File: config.mk
export PLATFORM = ihp-sg13g2
export DESIGN_NAME = multicycle_control_32
export DESIGN_NICKNAME = d
export VERILOG_FILES = /design/src/rtl/mips_pkg.sv /design/src/rtl/multicycle_control_32.sv
export SDC_FILE = /design/constraint.sdc
export NUM_CORES = 1
export LEC_CHECK = 0
export ABC_AREA = 1
export BUFFER_PORTS_ARGS = -buffer_cell sg13g2_buf_2
export CAP_MARGIN = 20
export CORE_ASPECT_RATIO = 1.1
export CORE_MARGIN = 20
export CORE_UTILIZATION = 45
export DETAILED_ROUTE_END_ITERATION = 10
export GPL_TIMING_DRIVEN = 0
export PLACE_DENSITY = 0.72
export SYNTH_ARGS = -nofsm -noshare
export SYNTH_HDL_FRONTEND = slang
export SYNTH_SLANG_ARGS = --single-unit
File: constraint.sdc
create_clock -name clk -period 1.5 [get_ports clk]
set_input_delay 0.075 -clock clk [delete_from_list [all_inputs] [get_ports clk]]
set_output_delay 0.075 -clock clk [all_outputs]
set_load 0.05 [all_outputs]
File: src/rtl/mips_pkg.sv
// Shared MIPS control definitions: opcodes, mux/ALU encodings, sequencer states
// and the per-state Moore control decode.
package mips_pkg;

    localparam logic [5:0] R_TYPE = 6'b000000;
    localparam logic [5:0] LW     = 6'b100011;
    localparam logic [5:0] SW     = 6'b101011;
    localparam logic [5:0] BEQ    = 6'b000100;
    localparam logic [5:0] BNE    = 6'b000101;
    localparam logic [5:0] ADDI   = 6'b001000;
    localparam logic [5:0] J      = 6'b000010;
    localparam logic [5:0] JAL    = 6'b000011;
    localparam logic [5:0] F_JR   = 6'b001000;

    localparam logic [1:0] ALU_ADD   = 2'b00;
    localparam logic [1:0] ALU_SUB   = 2'b01;
    localparam logic [1:0] ALU_FUNCT = 2'b10;

    localparam logic       SRC_A_PC   = 1'b0;
    localparam logic       SRC_A_REG  = 1'b1;
    localparam logic [1:0] SRC_B_REG  = 2'b00;
    localparam logic [1:0] SRC_B_FOUR = 2'b01;
    localparam logic [1:0] SRC_B_IMM  = 2'b10;
    localparam logic [1:0] SRC_B_BOFF = 2'b11;

    localparam logic [1:0] PC_SRC_ALU    = 2'b00;
    localparam logic [1:0] PC_SRC_ALUOUT = 2'b01;
    localparam logic [1:0] PC_SRC_JUMP   = 2'b10;
    localparam logic [1:0] PC_SRC_REGA   = 2'b11;

    localparam logic [1:0] REG_DST_RT = 2'b00;
    localparam logic [1:0] REG_DST_RD = 2'b01;
    localparam logic [1:0] REG_DST_RA = 2'b10;

    localparam logic [1:0] TOREG_ALUOUT = 2'b00;
    localparam logic [1:0] TOREG_MDR    = 2'b01;
    localparam logic [1:0] TOREG_PC     = 2'b10;

    typedef enum logic [3:0] {
        S_IDLE      = 4'd0,
        S_FETCH     = 4'd1,
        S_DECODE    = 4'd2,
        S_MEM_ADDR  = 4'd3,
        S_MEM_RD    = 4'd4,
        S_MEM_WB    = 4'd5,
        S_MEM_WR    = 4'd6,
        S_R_EXEC    = 4'd7,
        S_R_WB      = 4'd8,
        S_ADDI_EXEC = 4'd9,
        S_ADDI_WB   = 4'd10,
        S_BRANCH    = 4'd11,
        S_JUMP      = 4'd12,
        S_JAL       = 4'd13,
        S_JR        = 4'd14,
        S_ERROR     = 4'd15
    } state_t;

    // Moore part of the controls; the *_gate/branch/jr fields are qualified
    // later by live mem_ready, zero or the captured JR flag.
    typedef struct packed {
        logic       iord;
        logic       mem_read;
        logic       mem_write;
        logic       alu_src_a;
        logic [1:0] alu_src_b;
        logic [1:0] alu_op;
        logic [1:0] pc_source;
        logic [1:0] reg_dst;
        logic [1:0] mem_toreg;
        logic       reg_write;
        logic       pc_write;
        logic       fetch_gate;
        logic       branch;
        logic       jr_jump;
        logic       done;
        logic       done_on_ready;
        logic       err;
    } ctrl_t;

    function automatic ctrl_t decode_ctrl(input state_t s);
        ctrl_t c;
        c = '0;
        case (s)
            S_FETCH: begin
                c.mem_read   = 1'b1;
                c.alu_src_a  = SRC_A_PC;
                c.alu_src_b  = SRC_B_FOUR;
                c.alu_op     = ALU_ADD;
                c.pc_source  = PC_SRC_ALU;
                c.fetch_gate = 1'b1;
            end
            S_DECODE: begin
                c.alu_src_a = SRC_A_PC;
                c.alu_src_b = SRC_B_BOFF;
                c.alu_op    = ALU_ADD;
            end
            S_MEM_ADDR, S_ADDI_EXEC: begin
                c.alu_src_a = SRC_A_REG;
                c.alu_src_b = SRC_B_IMM;
                c.alu_op    = ALU_ADD;
            end
            S_MEM_RD: begin
                c.mem_read = 1'b1;
                c.iord     = 1'b1;
            end
            S_MEM_WB: begin
                c.reg_dst   = REG_DST_RT;
                c.mem_toreg = TOREG_MDR;
                c.reg_write = 1'b1;
                c.done      = 1'b1;
            end
            S_MEM_WR: begin
                c.mem_write     = 1'b1;
                c.iord          = 1'b1;
                c.done_on_ready = 1'b1;
            end
            S_R_EXEC: begin
                c.alu_src_a = SRC_A_REG;
                c.alu_src_b = SRC_B_REG;
                c.alu_op    = ALU_FUNCT;
            end
            S_R_WB: begin
                c.reg_dst   = REG_DST_RD;
                c.mem_toreg = TOREG_ALUOUT;
                c.reg_write = 1'b1;
                c.done      = 1'b1;
            end
            S_ADDI_WB: begin
                c.reg_dst   = REG_DST_RT;
                c.mem_toreg = TOREG_ALUOUT;
                c.reg_write = 1'b1;
                c.done      = 1'b1;
            end
            S_BRANCH: begin
                c.alu_src_a = SRC_A_REG;
                c.alu_src_b = SRC_B_REG;
                c.alu_op    = ALU_SUB;
                c.pc_source = PC_SRC_ALUOUT;
                c.branch    = 1'b1;
                c.done      = 1'b1;
            end
            S_JUMP: begin
                c.pc_write  = 1'b1;
                c.pc_source = PC_SRC_JUMP;
                c.done      = 1'b1;
            end
            S_JAL: begin
                c.pc_write  = 1'b1;
                c.pc_source = PC_SRC_JUMP;
                c.reg_write = 1'b1;
                c.reg_dst   = REG_DST_RA;
                c.mem_toreg = TOREG_PC;
                c.done      = 1'b1;
            end
            S_JR: begin
                c.pc_source = PC_SRC_REGA;
                c.jr_jump   = 1'b1;
                c.done      = 1'b1;
            end
            S_ERROR: begin
                c.err = 1'b1;
            end
            default: begin
                c = '0;
            end
        endcase
        return c;
    endfunction

endpackage

File: src/rtl/multicycle_control_32.sv
// Multi-cycle MIPS sequencer: one FSM sharing the ALU and memory port across
// cycles, with registered Moore controls and live mem_ready/zero qualification.
module multicycle_control_32
    import mips_pkg::*;
#(
    parameter int CNT_W = 32
) (
    input  logic             clk,
    input  logic             rst_n,
    input  logic [5:0]       opcode,
    input  logic [5:0]       funct,
    input  logic             zero,
    input  logic             mem_ready,
    output logic             pc_write,
    output logic             iord,
    output logic             mem_read,
    output logic             mem_write,
    output logic             ir_write,
    output logic             alu_src_a,
    output logic [1:0]       alu_src_b,
    output logic [1:0]       alu_op,
    output logic [1:0]       pc_source,
    output logic [1:0]       reg_dst,
    output logic [1:0]       mem_toreg,
    output logic             reg_write,
    output logic             instr_done,
    output logic [CNT_W-1:0] instr_count,
    output logic             err_illegal_opcode
);

    state_t           state_r;
    state_t           next_state_s;
    ctrl_t            ctrl_r;
    ctrl_t            ctrl_next_s;
    logic [5:0]       op_q;
    logic             is_jr_q;
    logic [CNT_W-1:0] count_r;
    logic             is_bne_s;
    logic             instr_done_s;

    // Next-state selection; only DECODE looks at the live IR.
    always_comb begin
        next_state_s = state_r;
        case (state_r)
            S_IDLE:   next_state_s = S_FETCH;
            S_FETCH:  next_state_s = mem_ready ? S_DECODE : S_FETCH;
            S_DECODE: begin
                case (opcode)
                    R_TYPE: begin
                        if (funct == F_JR) begin
                            next_state_s = S_JR;
                        end else begin
                            next_state_s = S_R_EXEC;
                        end
                    end
                    LW, SW:   next_state_s = S_MEM_ADDR;
                    BEQ, BNE: next_state_s = S_BRANCH;
                    ADDI:     next_state_s = S_ADDI_EXEC;
                    J:        next_state_s = S_JUMP;
                    JAL:      next_state_s = S_JAL;
                    default:  next_state_s = S_ERROR;
                endcase
            end
            S_MEM_ADDR:  next_state_s = (op_q == LW) ? S_MEM_RD : S_MEM_WR;
            S_MEM_RD:    next_state_s = mem_ready ? S_MEM_WB : S_MEM_RD;
            S_MEM_WR:    next_state_s = mem_ready ? S_FETCH : S_MEM_WR;
            S_R_EXEC:    next_state_s = S_R_WB;
            S_ADDI_EXEC: next_state_s = S_ADDI_WB;
            S_MEM_WB, S_R_WB, S_ADDI_WB,
            S_BRANCH, S_JUMP, S_JAL, S_JR: next_state_s = S_FETCH;
            S_ERROR:     next_state_s = S_ERROR;
            default:     next_state_s = S_ERROR;
        endcase
    end

    // Output decode of the upcoming state so the controls leave a register.
    always_comb begin
        ctrl_next_s = decode_ctrl(next_state_s);
    end

    assign is_bne_s     = (op_q == BNE);
    assign instr_done_s = ctrl_r.done | (ctrl_r.done_on_ready & mem_ready);

    // State, captured instruction fields, registered controls and retire counter.
    always_ff @(posedge clk or negedge rst_n) begin
        if (!rst_n) begin
            state_r <= S_IDLE;
            ctrl_r  <= '0;
            op_q    <= 6'b000000;
            is_jr_q <= 1'b0;
            count_r <= '0;
        end else begin
            state_r <= next_state_s;
            ctrl_r  <= ctrl_next_s;
            if (state_r == S_DECODE) begin
                op_q    <= opcode;
                is_jr_q <= (opcode == R_TYPE) && (funct == F_JR);
            end
            if (instr_done_s) begin
                count_r <= count_r + {{(CNT_W-1){1'b0}}, 1'b1};
            end
        end
    end

    assign iord               = ctrl_r.iord;
    assign mem_read           = ctrl_r.mem_read;
    assign mem_write          = ctrl_r.mem_write;
    assign alu_src_a          = ctrl_r.alu_src_a;
    assign alu_src_b          = ctrl_r.alu_src_b;
    assign alu_op             = ctrl_r.alu_op;
    assign pc_source          = ctrl_r.pc_source;
    assign reg_dst            = ctrl_r.reg_dst;
    assign mem_toreg          = ctrl_r.mem_toreg;
    assign reg_write          = ctrl_r.reg_write;
    assign err_illegal_opcode = ctrl_r.err;
    assign ir_write           = ctrl_r.fetch_gate & mem_ready;
    assign pc_write           = ctrl_r.pc_write
                              | (ctrl_r.fetch_gate & mem_ready)
                              | (ctrl_r.branch & (zero ^ is_bne_s))
                              | (ctrl_r.jr_jump & is_jr_q);
    assign instr_done         = instr_done_s;
    assign instr_count        = count_r;

endmodule

==> impl_results.html, run 1 <==
<table>
<tr><th>Metric</th><th>Value</th></tr>
<tr><th colspan="2">Status</th></tr>
<tr><td>Status</td><td>complete, but fails checks</td></tr>
<tr><td>Violations in the final reports</td><td>fanout limit</td></tr>
<tr><th colspan="2">Setup path</th></tr>
<tr><td>Flop2flop setup slack</td><td>0.11 ns</td></tr>
<tr><td>Setup CP Type</td><td>in -&gt; reg</td></tr>
<tr><td>Endpoint of the worst setup timing path</td><td>instr_count[21]$_DFFE_PN0P_</td></tr>
<tr><td>Launching instance or port of the critical path</td><td>mem_ready</td></tr>
<tr><td>Max FO, Critical Path</td><td>6</td></tr>
<tr><td>Worst setup SP type</td><td>input pin</td></tr>
<tr><td>CP Data Required Time</td><td>1.71 ns</td></tr>
<tr><td>Endpoint class of the critical path</td><td>flip-flop</td></tr>
<tr><td>Worst Path Arrival</td><td>approximately 1.6 ns</td></tr>
<tr><td>Worst r2r src</td><td>ctrl_r[2]$_DFF_PN0_</td></tr>
<tr><td>Highest cell delay on the worst timing path</td><td>about 0.35 ns</td></tr>
<tr><td>Path depth of the worst reg2reg path</td><td>8</td></tr>
<tr><td>Reg2Reg Capture Point</td><td>instr_count[21]$_DFFE_PN0P_</td></tr>
<tr><td>Cell with the largest stage delay on the worst path</td><td>sg13g2_dlygate4sd3_1</td></tr>
<tr><td>CP cell instances</td><td>dlygate4sd3_1 -&gt; buf_2 -&gt; nand2_2 -&gt; nand2_2 -&gt; nand4_1 -&gt; nor3_2 -&gt; nand3_1 -&gt; nor3_2 -&gt; nand3_1 -&gt; xnor2_1</td></tr>
<tr><th colspan="2">STA</th></tr>
<tr><td>Relative slew slack</td><td>0.905</td></tr>
<tr><td>Sum Neg Setup Slack</td><td>0 ns</td></tr>
<tr><td>Setup violators final</td><td>0</td></tr>
<tr><td>Slew at the pin closest to its max-slew limit</td><td>around 0.24 ns</td></tr>
<tr><td>Period minus WS final</td><td>1.41 ns</td></tr>
<tr><td>Worst path setup slack after routing</td><td>between 0.09 and 0.1 ns</td></tr>
<tr><td>Final-report max-slew violation count</td><td>0</td></tr>
<tr><td>Final Hold Fails</td><td>0</td></tr>
<tr><td>Pins over their fanout limit</td><td>1</td></tr>
<tr><td>Largest clock skew in the final design</td><td>0.00525 ns</td></tr>
<tr><td>Final worst path period share</td><td>0.939</td></tr>
<tr><td>Maximum achievable frequency</td><td>~710 MHz</td></tr>
<tr><th colspan="2">Synth</th></tr>
<tr><td>Cells after Synth</td><td>~300</td></tr>
<tr><td>Leading cell types by total area after synthesis</td><td>sg13g2_dfrbpq_1 60%, sg13g2_inv_1 4.6%, sg13g2_nand2_1 4.6%</td></tr>
<tr><td>Post-synthesis sequential area ratio</td><td>0.597</td></tr>
<tr><td>Count of different cell masters after synthesis</td><td>24</td></tr>
<tr><td>Fraction of post-synthesis cell area in the top cell type by area</td><td>0.597</td></tr>
<tr><td>Top FF cell, synth</td><td>sg13g2_dfrbpq_1</td></tr>
<tr><td>Synthesized area per cell</td><td>17.2 um2</td></tr>
<tr><td>Number of warnings reported in the yosys synthesis log</td><td>1</td></tr>
<tr><td>Most instantiated library cell after synthesis</td><td>sg13g2_dfrbpq_1</td></tr>
<tr><td>Post-synthesis sequential element count</td><td>between 60 and 70</td></tr>
<tr><td>Number of nets in the synthesized netlist</td><td>312</td></tr>
<tr><td>Most common library cells after synthesis</td><td>62 x sg13g2_dfrbpq_1, 43 x sg13g2_inv_1, 32 x sg13g2_nand2_1</td></tr>
<tr><td>Combined area of all synthesized cells</td><td>~0.005 mm2</td></tr>
<tr><td>Biggest area consumer among synthesized cells</td><td>sg13g2_dfrbpq_1</td></tr>
<tr><th colspan="2">Detailed routing</th></tr>
<tr><td>Drt initial violations</td><td>between 100 and 150</td></tr>
<tr><td>Routed wire per std cell</td><td>approximately 22 um</td></tr>
<tr><td>Routed vias/inst</td><td>5.16</td></tr>
<tr><td>Number of optimization iterations in the first detailed-route pass</td><td>4</td></tr>
<tr><td>Total vias in the final route</td><td>2181</td></tr>
<tr><td>Count of unresolved DRC violations after routing</td><td>0</td></tr>
<tr><td>Final routed wirelength across all metal layers</td><td>9180 um</td></tr>
<tr><td>Antenna Violating Nets Remaining</td><td>0</td></tr>
<tr><th colspan="2">Global routing</th></tr>
<tr><td>Initial antenna violation count</td><td>0</td></tr>
<tr><td>Global Route Usage Sum</td><td>0.0583</td></tr>
<tr><td>Global-route track usage on Metal2</td><td>0.154</td></tr>
<tr><td>Vias in the first global route</td><td>2171</td></tr>
<tr><td>Global routing Metal3 resource utilization</td><td>0.0861</td></tr>
<tr><td>Pin count of the biggest net entering global routing</td><td>17</td></tr>
<tr><td>Metal4 usage in global routing</td><td>0</td></tr>
<tr><td>GRT Max-Usage Layer</td><td>Metal2</td></tr>
<tr><td>Gr ovfl total</td><td>0</td></tr>
<tr><td>First-pass GRT wire length</td><td>between 10000 and 15000 um</td></tr>
<tr><th colspan="2">Final layout</th></tr>
<tr><td>Final Non-Filler Cells</td><td>around 420</td></tr>
<tr><td>P&amp;R area growth vs syn</td><td>28.0%</td></tr>
<tr><td>Filler Cell Count</td><td>544</td></tr>
<tr><td>Fraction of layout cells with a size suffix above 1</td><td>0.239</td></tr>
<tr><td>Nets@finish</td><td>roughly 430</td></tr>
<tr><td>Share of the core filled with cells</td><td>0.611</td></tr>
<tr><td>Diode insertion count for antenna repair</td><td>0</td></tr>
<tr><th colspan="2">Place</th></tr>
<tr><td>Setup slack after placement</td><td>-0.0585 ns</td></tr>
<tr><td>Final HPWL DP</td><td>between 7000 and 8000 um</td></tr>
<tr><td>Routability congestion estimate</td><td>just over 0.5</td></tr>
<tr><td>Number of cells after detailed placement</td><td>~380</td></tr>
<tr><td>Port Buf Inserts</td><td>66</td></tr>
<tr><th colspan="2">Power and ir drop</th></tr>
<tr><td>Leakage power figure</td><td>303 nW</td></tr>
<tr><td>Highest ir drop seen on vdd</td><td>around 0.0063 V</td></tr>
<tr><td>Total Power</td><td>5.53 mW</td></tr>
<tr><td>Pwr/cell area</td><td>850 mW/mm2</td></tr>
<tr><th colspan="2">Floorplan</th></tr>
<tr><td>Height of the die</td><td>between 150 and 200 um</td></tr>
<tr><td>IO Count</td><td>67</td></tr>
<tr><td>Die Span X</td><td>141 um</td></tr>
<tr><td>Well tap count</td><td>0</td></tr>
<tr><td>Placeable core area</td><td>approximately 0.011 mm2</td></tr>
<tr><td>Overall die area</td><td>0.0214 mm2</td></tr>
<tr><td>Starting Density</td><td>0.477</td></tr>
<tr><td>Row count</td><td>28</td></tr>
<tr><th colspan="2">Clock tree</th></tr>
<tr><td>Clock Pin Slew Worst Setup and Hold Paths</td><td>around 0.030 ns</td></tr>
<tr><td>Number of buffers created by CTS</td><td>17</td></tr>
<tr><td>Sinks on the clock net</td><td>62</td></tr>
<tr><td>Number of H-tree branching levels</td><td>4</td></tr>
<tr><td>CTS tree</td><td>built</td></tr>
<tr><td>Insertion delay of the later-clocked pin in the worst-skew pair</td><td>approximately 0.33 ns</td></tr>
<tr><td>Clk buf depth</td><td>2</td></tr>
<tr><td>CTS root buf</td><td>sg13g2_buf_4</td></tr>
<tr><th colspan="2">Job</th></tr>
<tr><td>Max Cap Viol</td><td>0</td></tr>
<tr><th colspan="2">Worst hold path</th></tr>
<tr><td>Min-Delay Path Class</td><td>in -&gt; reg</td></tr>
</table>
==> critical path, delay by kind of cell <==
kind                   cells  cell delay [ns]
AND/OR/NAND/NOR            7             0.96
buffers and inverters      2             0.46
XOR/XNOR                   1             0.11
==> repair_timing <==
action	in CTS	in global routing
hold buffers	6	1
endpoints found under the setup margin	5	18
resized for setup	1	9
hold endpoints to repair	6	1
setup buffers	1	8
pin swaps	0	6
gates cloned	0	0
==> power breakdown <==
part	internal, mW	switching, mW
logic	0.421	0.886
registers	2.72	0.144
clock network	0.902	0.462
==> metrics by stage <==
step	hold WS, ns	cell area (um2)
6_report	0.0373	6510
5_1_grt	0.0447	6510
4_1_cts	0.00176	6390
3_5_place_dp	0.285	5780
3_3_place_gp	0.279	5690
2_1_floorplan	0.172	5090
==> routing by layer <==
layer	part of all wire	routed length, um
Metal4	0.017	152
Metal5	0.00065	6
Metal3	0.39	3620
Metal2	0.59	5400
==> sequential cells by signal, indices dropped and copies added, names as in the netlist, 2 cells and up <==
name / cells
alu_op: 2
alu_src_b: 2
ctrl_r: 5
instr_count: 32
mem_toreg: 2
op_q: 6
pc_source: 2
state_r: 4
==> how the worst min path moves through the flow <==
stage          slack, ns                          end  cells past startpoint                        start
2_1_floorplan       0.17          alu_op[0]$_DFF_PN0_                      0                        rst_n
3_3_place_gp        0.28  instr_count[27]$_DFFE_PN0P_                      1  instr_count[27]$_DFFE_PN0P_
3_5_place_dp        0.28          op_q[0]$_DFFE_PN0P_                      2          op_q[0]$_DFFE_PN0P_
4_1_cts            0.002          op_q[2]$_DFFE_PN0P_                      3                    opcode[2]
5_1_grt             0.04          ctrl_r[3]$_DFF_PN0_                      5                     funct[3]
6_report            0.04          ctrl_r[3]$_DFF_PN0_                      5                     funct[3]
==> area by class of cell <==
type                    count  area, um2  area share
flip-flops and latches     62       3040       0.467
multi-input cells         179       1760       0.271
repair buffers             95        882       0.135
clock buffers              30        486      0.0747
inverters                  44        252      0.0387
plain buffers              11       79.8      0.0123
clock inverters             2       10.9     0.00167
==> cells by family after synthesis <==
family          share of synthesized area
mux                               0.00713
simple gates                        0.226
compound gates                     0.0424
xor+xnor                           0.0627
flops                               0.597
buf+inv                            0.0652
==> cell usage in the layout, fill, tap and decap left out, drive strengths merged, types with 7 or more instances in the layout <==
master,n
nor3,15
o21ai,8
dlygate4sd3,7
nand4,9
inv,46
nor2,29
xor2,8
nor2b,14
xnor2,14
a21oi,10
nand2,34
buf,129
dfrbpq,62
nand3,21
No activity file was read; power rests on OpenSTA's default activity.
==> inputs of run 2 (changes only) <==
Settings changed: ABC_AREA 1 to default.
==> run 2 against run 1 <==
Compared with the run above: the run still ends with fanout limit unresolved; highest routed layer unchanged; maximum frequency fell by 2.2%; sequential share of layout area fell by 0.52 points; clock-buffer cell count did not move; register-to-register slack got worse by 0.05 ns.
==> impl_results.html, run 2 <==
<table>
<tr><th>Metric</th><th>Value</th></tr>
<tr><th colspan="2">Place</th></tr>
<tr><td>Routability congestion estimate</td><td>0.533 (was 0.505)</td></tr>
<tr><td>Port Buf Inserts</td><td>66 (unchanged)</td></tr>
<tr><td>Setup slack after placement</td><td>-0.0672 ns (was -0.0585 ns)</td></tr>
<tr><td>Final HPWL DP</td><td>7230 um (was 7110 um)</td></tr>
<tr><td>Placed cell area</td><td>0.00587 mm2 (was 0.00578 mm2)</td></tr>
<tr><th colspan="2">Clock tree</th></tr>
<tr><td>Sinks on the clock net</td><td>62 (unchanged)</td></tr>
<tr><td>Insertion delay of the later-clocked pin in the worst-skew pair</td><td>0.33 ns (about the same)</td></tr>
<tr><td>CTS tree</td><td>built (unchanged)</td></tr>
<tr><td>Number of H-tree branching levels</td><td>4 (unchanged)</td></tr>
<tr><td>Clk buf depth</td><td>2 (unchanged)</td></tr>
<tr><td>CTS root buf</td><td>sg13g2_buf_4 (unchanged)</td></tr>
<tr><td>Number of buffers created by CTS</td><td>17 (unchanged)</td></tr>
<tr><td>Clock Pin Slew Worst Setup and Hold Paths</td><td>0.03 ns (about the same)</td></tr>
<tr><th colspan="2">Detailed routing</th></tr>
<tr><td>Count of unresolved DRC violations after routing</td><td>0 (unchanged)</td></tr>
<tr><td>Routed vias/inst</td><td>5.55 (was 5.16)</td></tr>
<tr><td>Drt initial violations</td><td>160 (was 115)</td></tr>
<tr><td>Total vias in the final route</td><td>2196 (was 2181)</td></tr>
<tr><td>Routed wire per std cell</td><td>24.4 um (was 21.7 um)</td></tr>
<tr><td>Number of optimization iterations in the first detailed-route pass</td><td>4 (unchanged)</td></tr>
<tr><td>Final routed wirelength across all metal layers</td><td>9650 um (was 9180 um)</td></tr>
<tr><td>Antenna Violating Nets Remaining</td><td>0 (unchanged)</td></tr>
<tr><th colspan="2">STA</th></tr>
<tr><td>Largest clock skew in the final design</td><td>0.00393 ns (was 0.00525 ns)</td></tr>
<tr><td>Final worst path period share</td><td>0.961 (was 0.939)</td></tr>
<tr><td>Maximum achievable frequency</td><td>694 MHz (was 710 MHz)</td></tr>
<tr><td>Pins over their fanout limit</td><td>1 (unchanged)</td></tr>
<tr><td>Final-report max-slew violation count</td><td>0 (unchanged)</td></tr>
<tr><td>Slew at the pin closest to its max-slew limit</td><td>0.232 ns (was 0.238 ns)</td></tr>
<tr><td>Worst path setup slack after routing</td><td>0.0592 ns (was 0.0916 ns)</td></tr>
<tr><td>Setup violators final</td><td>0 (unchanged)</td></tr>
<tr><td>Relative slew slack</td><td>0.907 (was 0.905)</td></tr>
<tr><td>Final Hold Fails</td><td>0 (unchanged)</td></tr>
<tr><td>Period minus WS final</td><td>1.44 ns (was 1.41 ns)</td></tr>
<tr><td>Sum Neg Setup Slack</td><td>0 ns (unchanged)</td></tr>
<tr><th colspan="2">Setup path</th></tr>
<tr><td>Endpoint class of the critical path</td><td>flip-flop (unchanged)</td></tr>
<tr><td>Max FO, Critical Path</td><td>5 (was 6)</td></tr>
<tr><td>CP Data Required Time</td><td>1.71 ns (about the same)</td></tr>
<tr><td>Launching instance or port of the critical path</td><td>instr_count[7]$_DFFE_PN0P_ (was mem_ready)</td></tr>
<tr><td>Worst setup SP type</td><td>flip-flop (was input pin)</td></tr>
<tr><td>Worst Path Arrival</td><td>1.65 ns (was 1.62 ns)</td></tr>
<tr><td>Setup CP Type</td><td>reg -&gt; reg (was in -&gt; reg)</td></tr>
<tr><td>Worst r2r src</td><td>instr_count[7]$_DFFE_PN0P_ (was ctrl_r[2]$_DFF_PN0_)</td></tr>
<tr><th colspan="2">Global routing</th></tr>
<tr><td>Global Route Usage Sum</td><td>0.0618 (was 0.0583)</td></tr>
<tr><td>First-pass GRT wire length</td><td>14700 um (was 13800 um)</td></tr>
<tr><td>Pin count of the biggest net entering global routing</td><td>17 (unchanged)</td></tr>
<tr><td>Gr ovfl total</td><td>0 (unchanged)</td></tr>
<tr><td>Initial antenna violation count</td><td>0 (unchanged)</td></tr>
<tr><td>Vias in the first global route</td><td>2218 (was 2171)</td></tr>
<tr><th colspan="2">Status</th></tr>
<tr><td>Status</td><td>complete, but fails checks (unchanged)</td></tr>
<tr><td>Violations in the final reports</td><td>fanout limit (unchanged)</td></tr>
<tr><th colspan="2">Floorplan</th></tr>
<tr><td>IO Count</td><td>67 (unchanged)</td></tr>
<tr><td>Die Span X</td><td>142 um (was 141 um)</td></tr>
<tr><td>Row count</td><td>28 (unchanged)</td></tr>
<tr><td>Placeable core area</td><td>0.0108 mm2 (was 0.0107 mm2)</td></tr>
<tr><td>Height of the die</td><td>152 um (about the same)</td></tr>
<tr><td>Overall die area</td><td>0.0216 mm2 (was 0.0214 mm2)</td></tr>
<tr><td>Well tap count</td><td>0 (unchanged)</td></tr>
<tr><td>Starting Density</td><td>0.479 (was 0.477)</td></tr>
<tr><th colspan="2">Final layout</th></tr>
<tr><td>Leading cell type in the layout, fill and taps excluded</td><td>sg13g2_buf_2 (unchanged)</td></tr>
<tr><td>P&amp;R area growth vs syn</td><td>28.0% (about the same)</td></tr>
<tr><td>Largest register FFs</td><td>32 (unchanged)</td></tr>
<tr><td>Commonest cells after routing, fill and taps aside</td><td>71 x sg13g2_buf_2, 58 x sg13g2_dfrbpq_1, 40 x sg13g2_buf_1 (was 67 x sg13g2_buf_2, 61 x sg13g2_dfrbpq_1, 45 x sg13g2_inv_1)</td></tr>
<tr><td>Fraction of layout cells with a size suffix above 1</td><td>0.283 (was 0.239)</td></tr>
<tr><td>Nets@finish</td><td>399 (was 426)</td></tr>
<tr><td>Final design area excluding fillers</td><td>0.00660 mm2 (was 0.00651 mm2)</td></tr>
<tr><td>Diode insertion count for antenna repair</td><td>0 (unchanged)</td></tr>
<tr><th colspan="2">Synth</th></tr>
<tr><td>Number of nets in the synthesized netlist</td><td>285 (was 312)</td></tr>
<tr><td>Combined area of all synthesized cells</td><td>0.00515 mm2 (was 0.00509 mm2)</td></tr>
<tr><td>Most common library cells after synthesis</td><td>62 x sg13g2_dfrbpq_1, 25 x sg13g2_nand2_1, 21 x sg13g2_xnor2_1 (was 62 x sg13g2_dfrbpq_1, 43 x sg13g2_inv_1, 32 x sg13g2_nand2_1)</td></tr>
<tr><td>Leading cell types by total area after synthesis</td><td>sg13g2_dfrbpq_1 59%, sg13g2_xnor2_1 5.9%, sg13g2_xor2_1 3.7% (was sg13g2_dfrbpq_1 60%, sg13g2_inv_1 4.6%, sg13g2_nand2_1 4.6%)</td></tr>
<tr><td>Count of different cell masters after synthesis</td><td>30 (was 24)</td></tr>
<tr><td>Post-synthesis sequential area ratio</td><td>0.589 (was 0.597)</td></tr>
<tr><td>Most instantiated library cell after synthesis</td><td>sg13g2_dfrbpq_1 (unchanged)</td></tr>
<tr><td>Post-synthesis sequential element count</td><td>62 (unchanged)</td></tr>
<tr><td>Cells after Synth</td><td>269 (was 296)</td></tr>
<tr><td>Top FF cell, synth</td><td>sg13g2_dfrbpq_1 (unchanged)</td></tr>
<tr><td>Synthesized area per cell</td><td>19.2 um2 (was 17.2 um2)</td></tr>
<tr><td>Number of warnings reported in the yosys synthesis log</td><td>1 (unchanged)</td></tr>
<tr><td>Biggest area consumer among synthesized cells</td><td>sg13g2_dfrbpq_1 (unchanged)</td></tr>
<tr><td>Fraction of post-synthesis cell area in the top cell type by area</td><td>0.589 (was 0.597)</td></tr>
<tr><th colspan="2">Worst hold path</th></tr>
<tr><td>Min-Delay Path Class</td><td>in -&gt; reg (unchanged)</td></tr>
<tr><td>HP Start</td><td>mem_ready (was funct[3])</td></tr>
<tr><th colspan="2">Power and ir drop</th></tr>
<tr><td>Total Power</td><td>5.83 mW (was 5.53 mW)</td></tr>
<tr><td>Highest ir drop seen on vdd</td><td>0.00913 V (was 0.00631 V)</td></tr>
<tr><td>Pwr/cell area</td><td>884 mW/mm2 (was 850 mW/mm2)</td></tr>
<tr><td>Leakage power figure</td><td>303 nW (about the same)</td></tr>
<tr><th colspan="2">Job</th></tr>
<tr><td>Max Cap Viol</td><td>0 (unchanged)</td></tr>
</table>
-- run 2: path summary, 6_finish.rpt --
path | endpoint | depth (start not counted) | slack [ns]
setup / recovery | instr_count[31]$_DFFE_PN0P_ | 7 | 0.06
hold / removal | mem_toreg[0]$_DFF_PN0_ | 3 | 0.02
setup reg to reg | instr_count[31]$_DFFE_PN0P_ | 7 | 0.06
hold reg to reg | instr_count[31]$_DFFE_PN0P_ | 1 | 0.29
max in group asynchronous | ctrl_r[2]$_DFF_PN0_ | 4 | 0.89
min in group asynchronous | iord$_DFF_PN0_ | 2 | 0.05
-- run 2: per-stage QoR --
step | hold slack [ns] | std cells | utilization
final | 0.0228 | 396 | 0.613
after global routing | 0.0174 | 396 | 0.613
after CTS | 0.0148 | 392 | 0.605
after detailed placement | 0.276 | 350 | 0.545
after global placement | 0.269 | 335 | 0.535
after floorplan | 0.171 | 269 | -
-- run 2: area by class of cell --
cell class,instances,area (um2)
Clock buffer,30,486
Buffer,17,152
Multi-Input combinational cell,180,1950
Timing Repair Buffer,95,902
Clock inverter,2,10.9
Sequential cell,62,3040
Fill cell,562,4170
Inverter,10,56.2
-- run 2: kinds of logic (layout without fill, tap and decap cells) --
family / Yosys count / in the layout / share of synthesized area
AND/OR/NAND/NOR: 114 / 114 / 0.205
buffers and inverters: 27 / 154 / 0.0387
XOR/XNOR: 34 / 34 / 0.0957
flip-flops: 62 / 62 / 0.589
multiplexers: 5 / 5 / 0.0176
AO/OA/AOI/OAI: 27 / 27 / 0.0535
-- run 2: repair_timing --
item | 4_1_cts | 5_1_grt
hold endpoints to repair | 6 | 0
cloned | 0 | 0
setup buffers | 4 | 4
endpoints found under the setup margin | 13 | 17
resized for setup | 5 | 11
hold buffers | 6 | 0
pin swaps | 1 | 4
-- run 2: worst max-delay path: stages, from the launching register on --
cell             delay (ns)
sg13g2_dfrbpq_2        0.21
sg13g2_nand4_1         0.22
sg13g2_nor4_2          0.23
sg13g2_nand3_1         0.12
sg13g2_buf_4           0.11
sg13g2_nor3_2          0.16
sg13g2_nand4_1         0.17
sg13g2_xnor2_1         0.11
-- run 2: routing by layer --
layer / up-vias / wire length (um) / share of wire / global-route usage
Metal5: - / 5 / 0.00052 / 0
Metal4: 3 / 173 / 0.018 / 0
Metal3: 34 / 3890 / 0.40 / 0.0926
Metal2: 967 / 5580 / 0.58 / 0.162
Metal1: 1192 / - / - / -
-- run 2: where the power goes --
part	internal, mW	switching, mW
clock	0.903	0.478
combinational	0.600	0.971
sequential	2.75	0.136
total	4.25	1.58
==> inputs of run 3 (changes only) <==
Settings changed: CELL_PAD_IN_SITES_DETAIL_PLACEMENT from default to 1, CELL_PAD_IN_SITES_GLOBAL_PLACEMENT from default to 2, CORE_UTILIZATION 45 to 37, PLACE_DENSITY 0.72 to 0.85.
==> run 3 against run 2 <==
Compared with the run above: the flow still finishes with violations (fanout limit); worst hold slack improved by 0.0082 ns; largest power group unchanged; sequential share of layout area decreased by 0.89 points; total power increased by 2.4%; core utilization decreased by 12 points; cell count increased by 3.0%; combinational power increased by 6%; flip-flop and latch count unchanged; largest cell class unchanged; clock skew increased by 0.0030 ns; routed wire length increased by 12%; via count increased by 2.2%; critical path depth increased by 5.
==> impl_results.html, run 3 (synthesis gave the netlist of run 2 again) <==
<table>
<tr><th>Metric</th><th>Value</th></tr>
<tr><th colspan="2">Clock tree</th></tr>
<tr><td>Insertion delay of the later-clocked pin in the worst-skew pair</td><td>0.33 ns (about the same)</td></tr>
<tr><td>Sinks on the clock net</td><td>62 (unchanged)</td></tr>
<tr><td>Clock Pin Slew Worst Setup and Hold Paths</td><td>0.03 ns (about the same)</td></tr>
<tr><td>Number of buffers created by CTS</td><td>17 (unchanged)</td></tr>
<tr><td>Number of H-tree branching levels</td><td>4 (unchanged)</td></tr>
<tr><td>CTS tree</td><td>built (unchanged)</td></tr>
<tr><td>CTS root buf</td><td>sg13g2_buf_4 (unchanged)</td></tr>
<tr><td>Clk buf depth</td><td>2 (unchanged)</td></tr>
<tr><th colspan="2">STA</th></tr>
<tr><td>Final-report max-slew violation count</td><td>0 (unchanged)</td></tr>
<tr><td>Pins over their fanout limit</td><td>1 (unchanged)</td></tr>
<tr><td>Hold_ws</td><td>0.0311 ns (was 0.0228 ns)</td></tr>
<tr><td>Relative slew slack</td><td>0.906 (was 0.907)</td></tr>
<tr><td>Maximum achievable frequency</td><td>699 MHz (was 694 MHz)</td></tr>
<tr><td>Slew at the pin closest to its max-slew limit</td><td>0.235 ns (was 0.232 ns)</td></tr>
<tr><td>Final Hold Fails</td><td>0 (unchanged)</td></tr>
<tr><td>Period minus WS final</td><td>1.43 ns (was 1.44 ns)</td></tr>
<tr><td>Setup violators final</td><td>0 (unchanged)</td></tr>
<tr><td>RSZ-0062 raised after global routing</td><td>yes</td></tr>
<tr><td>Final worst path period share</td><td>0.954 (was 0.961)</td></tr>
<tr><td>Largest clock skew in the final design</td><td>0.00690 ns (was 0.00393 ns)</td></tr>
<tr><th colspan="2">Job</th></tr>
<tr><td>Max Cap Viol</td><td>0 (unchanged)</td></tr>
<tr><th colspan="2">Global routing</th></tr>
<tr><td>First-pass GRT wire length</td><td>16800 um (was 14700 um)</td></tr>
<tr><td>Global Route Usage Sum</td><td>0.0610 (was 0.0618)</td></tr>
<tr><td>Pin count of the biggest net entering global routing</td><td>17 (unchanged)</td></tr>
<tr><td>Vias in the first global route</td><td>2433 (was 2218)</td></tr>
<tr><td>Initial antenna violation count</td><td>0 (unchanged)</td></tr>
<tr><td>Gr ovfl total</td><td>0 (unchanged)</td></tr>
<tr><th colspan="2">Detailed routing</th></tr>
<tr><td>Sum of Metal3 wire segment lengths after detailed routing</td><td>4490 um (was 3890 um)</td></tr>
<tr><td>Routed vias/inst</td><td>5.50 (was 5.55)</td></tr>
<tr><td>Count of unresolved DRC violations after routing</td><td>0 (unchanged)</td></tr>
<tr><td>Number of optimization iterations in the first detailed-route pass</td><td>4 (unchanged)</td></tr>
<tr><td>Routed length on Metal2</td><td>6240 um (was 5580 um)</td></tr>
<tr><td>Drt initial violations</td><td>62 (was 160)</td></tr>
<tr><td>Routed wire per std cell</td><td>26.5 um (was 24.4 um)</td></tr>
<tr><td>Antenna Violating Nets Remaining</td><td>0 (unchanged)</td></tr>
<tr><td>Metal4 wirelength from detailed routing</td><td>100 um (was 173 um)</td></tr>
<tr><td>Final routed wirelength across all metal layers</td><td>10800 um (was 9650 um)</td></tr>
<tr><td>Total vias in the final route</td><td>2244 (was 2196)</td></tr>
<tr><th colspan="2">Final layout</th></tr>
<tr><td>Diode insertion count for antenna repair</td><td>0 (unchanged)</td></tr>
<tr><td>Commonest cells after routing, fill and taps aside</td><td>73 x sg13g2_buf_2, 57 x sg13g2_dfrbpq_1, 51 x sg13g2_buf_1 (was 71 x sg13g2_buf_2, 58 x sg13g2_dfrbpq_1, 40 x sg13g2_buf_1)</td></tr>
<tr><td>Nets@finish</td><td>411 (was 399)</td></tr>
<tr><td>P&amp;R area growth vs syn</td><td>30.6% (was 28.0%)</td></tr>
<tr><td>Largest register FFs</td><td>32 (unchanged)</td></tr>
<tr><td>Leading cell type in the layout, fill and taps excluded</td><td>sg13g2_buf_2 (unchanged)</td></tr>
<tr><td>Fraction of layout cells with a size suffix above 1</td><td>0.287 (was 0.283)</td></tr>
<tr><th colspan="2">Setup path</th></tr>
<tr><td>Max FO, Critical Path</td><td>8 (was 5)</td></tr>
<tr><td>Setup CP Type</td><td>reg -&gt; reg (unchanged)</td></tr>
<tr><td>Worst r2r src</td><td>state_r[3]$_DFF_PN0_ (was instr_count[7]$_DFFE_PN0P_)</td></tr>
<tr><td>Reg2Reg Capture Point</td><td>ctrl_r[6]$_DFF_PN0_ (was instr_count[31]$_DFFE_PN0P_)</td></tr>
<tr><td>Worst setup SP type</td><td>flip-flop (unchanged)</td></tr>
<tr><td>Flop2flop setup slack</td><td>0.07 ns (was 0.06 ns)</td></tr>
<tr><td>Worst Path Arrival</td><td>1.63 ns (was 1.65 ns)</td></tr>
<tr><td>CP Data Required Time</td><td>1.70 ns (was 1.71 ns)</td></tr>
<tr><td>Endpoint class of the critical path</td><td>flip-flop (unchanged)</td></tr>
<tr><td>Path depth of the worst reg2reg path</td><td>12 (was 7)</td></tr>
<tr><th colspan="2">Floorplan</th></tr>
<tr><td>IO Count</td><td>67 (unchanged)</td></tr>
<tr><td>Starting Density</td><td>0.379 (was 0.479)</td></tr>
<tr><td>Overall die area</td><td>0.0250 mm2 (was 0.0216 mm2)</td></tr>
<tr><td>Row count</td><td>32 (was 28)</td></tr>
<tr><td>Well tap count</td><td>0 (unchanged)</td></tr>
<tr><td>Height of the die</td><td>164 um (was 152 um)</td></tr>
<tr><td>Die Span X</td><td>153 um (was 142 um)</td></tr>
<tr><td>Placeable core area</td><td>0.0136 mm2 (was 0.0108 mm2)</td></tr>
<tr><th colspan="2">Worst hold path</th></tr>
<tr><td>Hold EP</td><td>mem_toreg[0]$_DFF_PN0_ (unchanged)</td></tr>
<tr><td>HP Start</td><td>mem_ready (unchanged)</td></tr>
<tr><td>Number of cells traversed by the worst hold path</td><td>3 (unchanged)</td></tr>
<tr><td>Min-Delay Path Class</td><td>in -&gt; reg (unchanged)</td></tr>
<tr><th colspan="2">Status</th></tr>
<tr><td>Violations in the final reports</td><td>fanout limit (unchanged)</td></tr>
<tr><td>Status</td><td>complete, but fails checks (unchanged)</td></tr>
<tr><th colspan="2">Place</th></tr>
<tr><td>Final HPWL DP</td><td>7960 um (was 7230 um)</td></tr>
<tr><td>Routability congestion estimate</td><td>0.534 (was 0.533)</td></tr>
<tr><td>Port Buf Inserts</td><td>66 (unchanged)</td></tr>
<tr><th colspan="2">Power and ir drop</th></tr>
<tr><td>Total Power</td><td>5.97 mW (was 5.83 mW)</td></tr>
<tr><td>Pwr/cell area</td><td>887 mW/mm2 (was 884 mW/mm2)</td></tr>
<tr><td>Highest ir drop seen on vdd</td><td>0.00607 V (was 0.00913 V)</td></tr>
<tr><td>Leakage power figure</td><td>437 nW (was 303 nW)</td></tr>
</table>
-- run 3: routing by layer --
metal,up-vias,global-route usage,share of wire
Metal1,1217,-,-
Metal2,1007,0.161,0.58
Metal3,20,0.0922,0.41
Metal4,0,0,0.0092
Metal5,-,0,0
-- run 3: worst max-delay path, cell delays in order, from the launching register on --
cell and delay [ns]:
sg13g2_dfrbpq_1 0.17, sg13g2_buf_4 0.08, sg13g2_buf_8 0.08, sg13g2_nand2b_1 0.10, sg13g2_or3_1 0.18, sg13g2_buf_8 0.08, sg13g2_a221oi_1 0.13, sg13g2_nor2_2 0.13
sg13g2_buf_1 0.09, sg13g2_buf_1 0.06, sg13g2_buf_1 0.06, sg13g2_buf_1 0.06, sg13g2_nor3_1 0.08
-- run 3: worst max-delay path by stage --
stage	start	endpoint	slack, ns	cells past startpoint
floorplan	instr_count[10]$_DFFE_PN0P_	instr_count[31]$_DFFE_PN0P_	0.006	6
global placement	instr_count[10]$_DFFE_PN0P_	instr_count[31]$_DFFE_PN0P_	-0.06	6
detailed placement	state_r[3]$_DFF_PN0_	alu_src_b[1]$_DFF_PN0_	-0.11	10
CTS	ctrl_r[1]$_DFF_PN0_	instr_count[20]$_DFFE_PN0P_	0.005	7
global route	instr_count[7]$_DFFE_PN0P_	instr_count[31]$_DFFE_PN0P_	-0.04	8
finish	state_r[3]$_DFF_PN0_	ctrl_r[6]$_DFF_PN0_	0.07	12
-- run 3: power by group --
group	switching [mW]	internal (mW)
combinational	1.02	0.648
sequential	0.146	2.75
clock	0.512	0.903
-- run 3: cell type report --
cell class              count  area, um2
inverters                  10       59.9
repair buffers            107       1000
clock buffers              30        486
clock inverters             2       10.9
fillers                   899       6850
flip-flops and latches     62       3050
plain buffers              17        161
multi-input cells         180       1970
-- run 3: per-stage QoR --
step | setup TNS [ns] | setup WS, ns | std cells | utilization | cell area, um2
2_1_floorplan | 0 | 0.00608 | 269 | - | 5160
3_3_place_gp | -0.0603 | -0.0603 | 335 | 0.424 | 5760
3_5_place_dp | -1.11 | -0.109 | 350 | 0.432 | 5870
4_1_cts | 0 | 0.00532 | 395 | 0.482 | 6550
5_1_grt | -0.132 | -0.0432 | 408 | 0.496 | 6730
6_report | 0 | 0.0694 | 408 | 0.496 | 6730
-- run 3: repair_timing --
| action | CTS | global route |
|---|---|---|
| setup buffers | 7 | 13 |
| resized for setup | 8 | 16 |
| setup endpoints to repair | 21 | 21 |
| hold buffers | 6 | 0 |
| endpoints found under the hold margin | 6 | 0 |
| pin swaps | 2 | 10 |
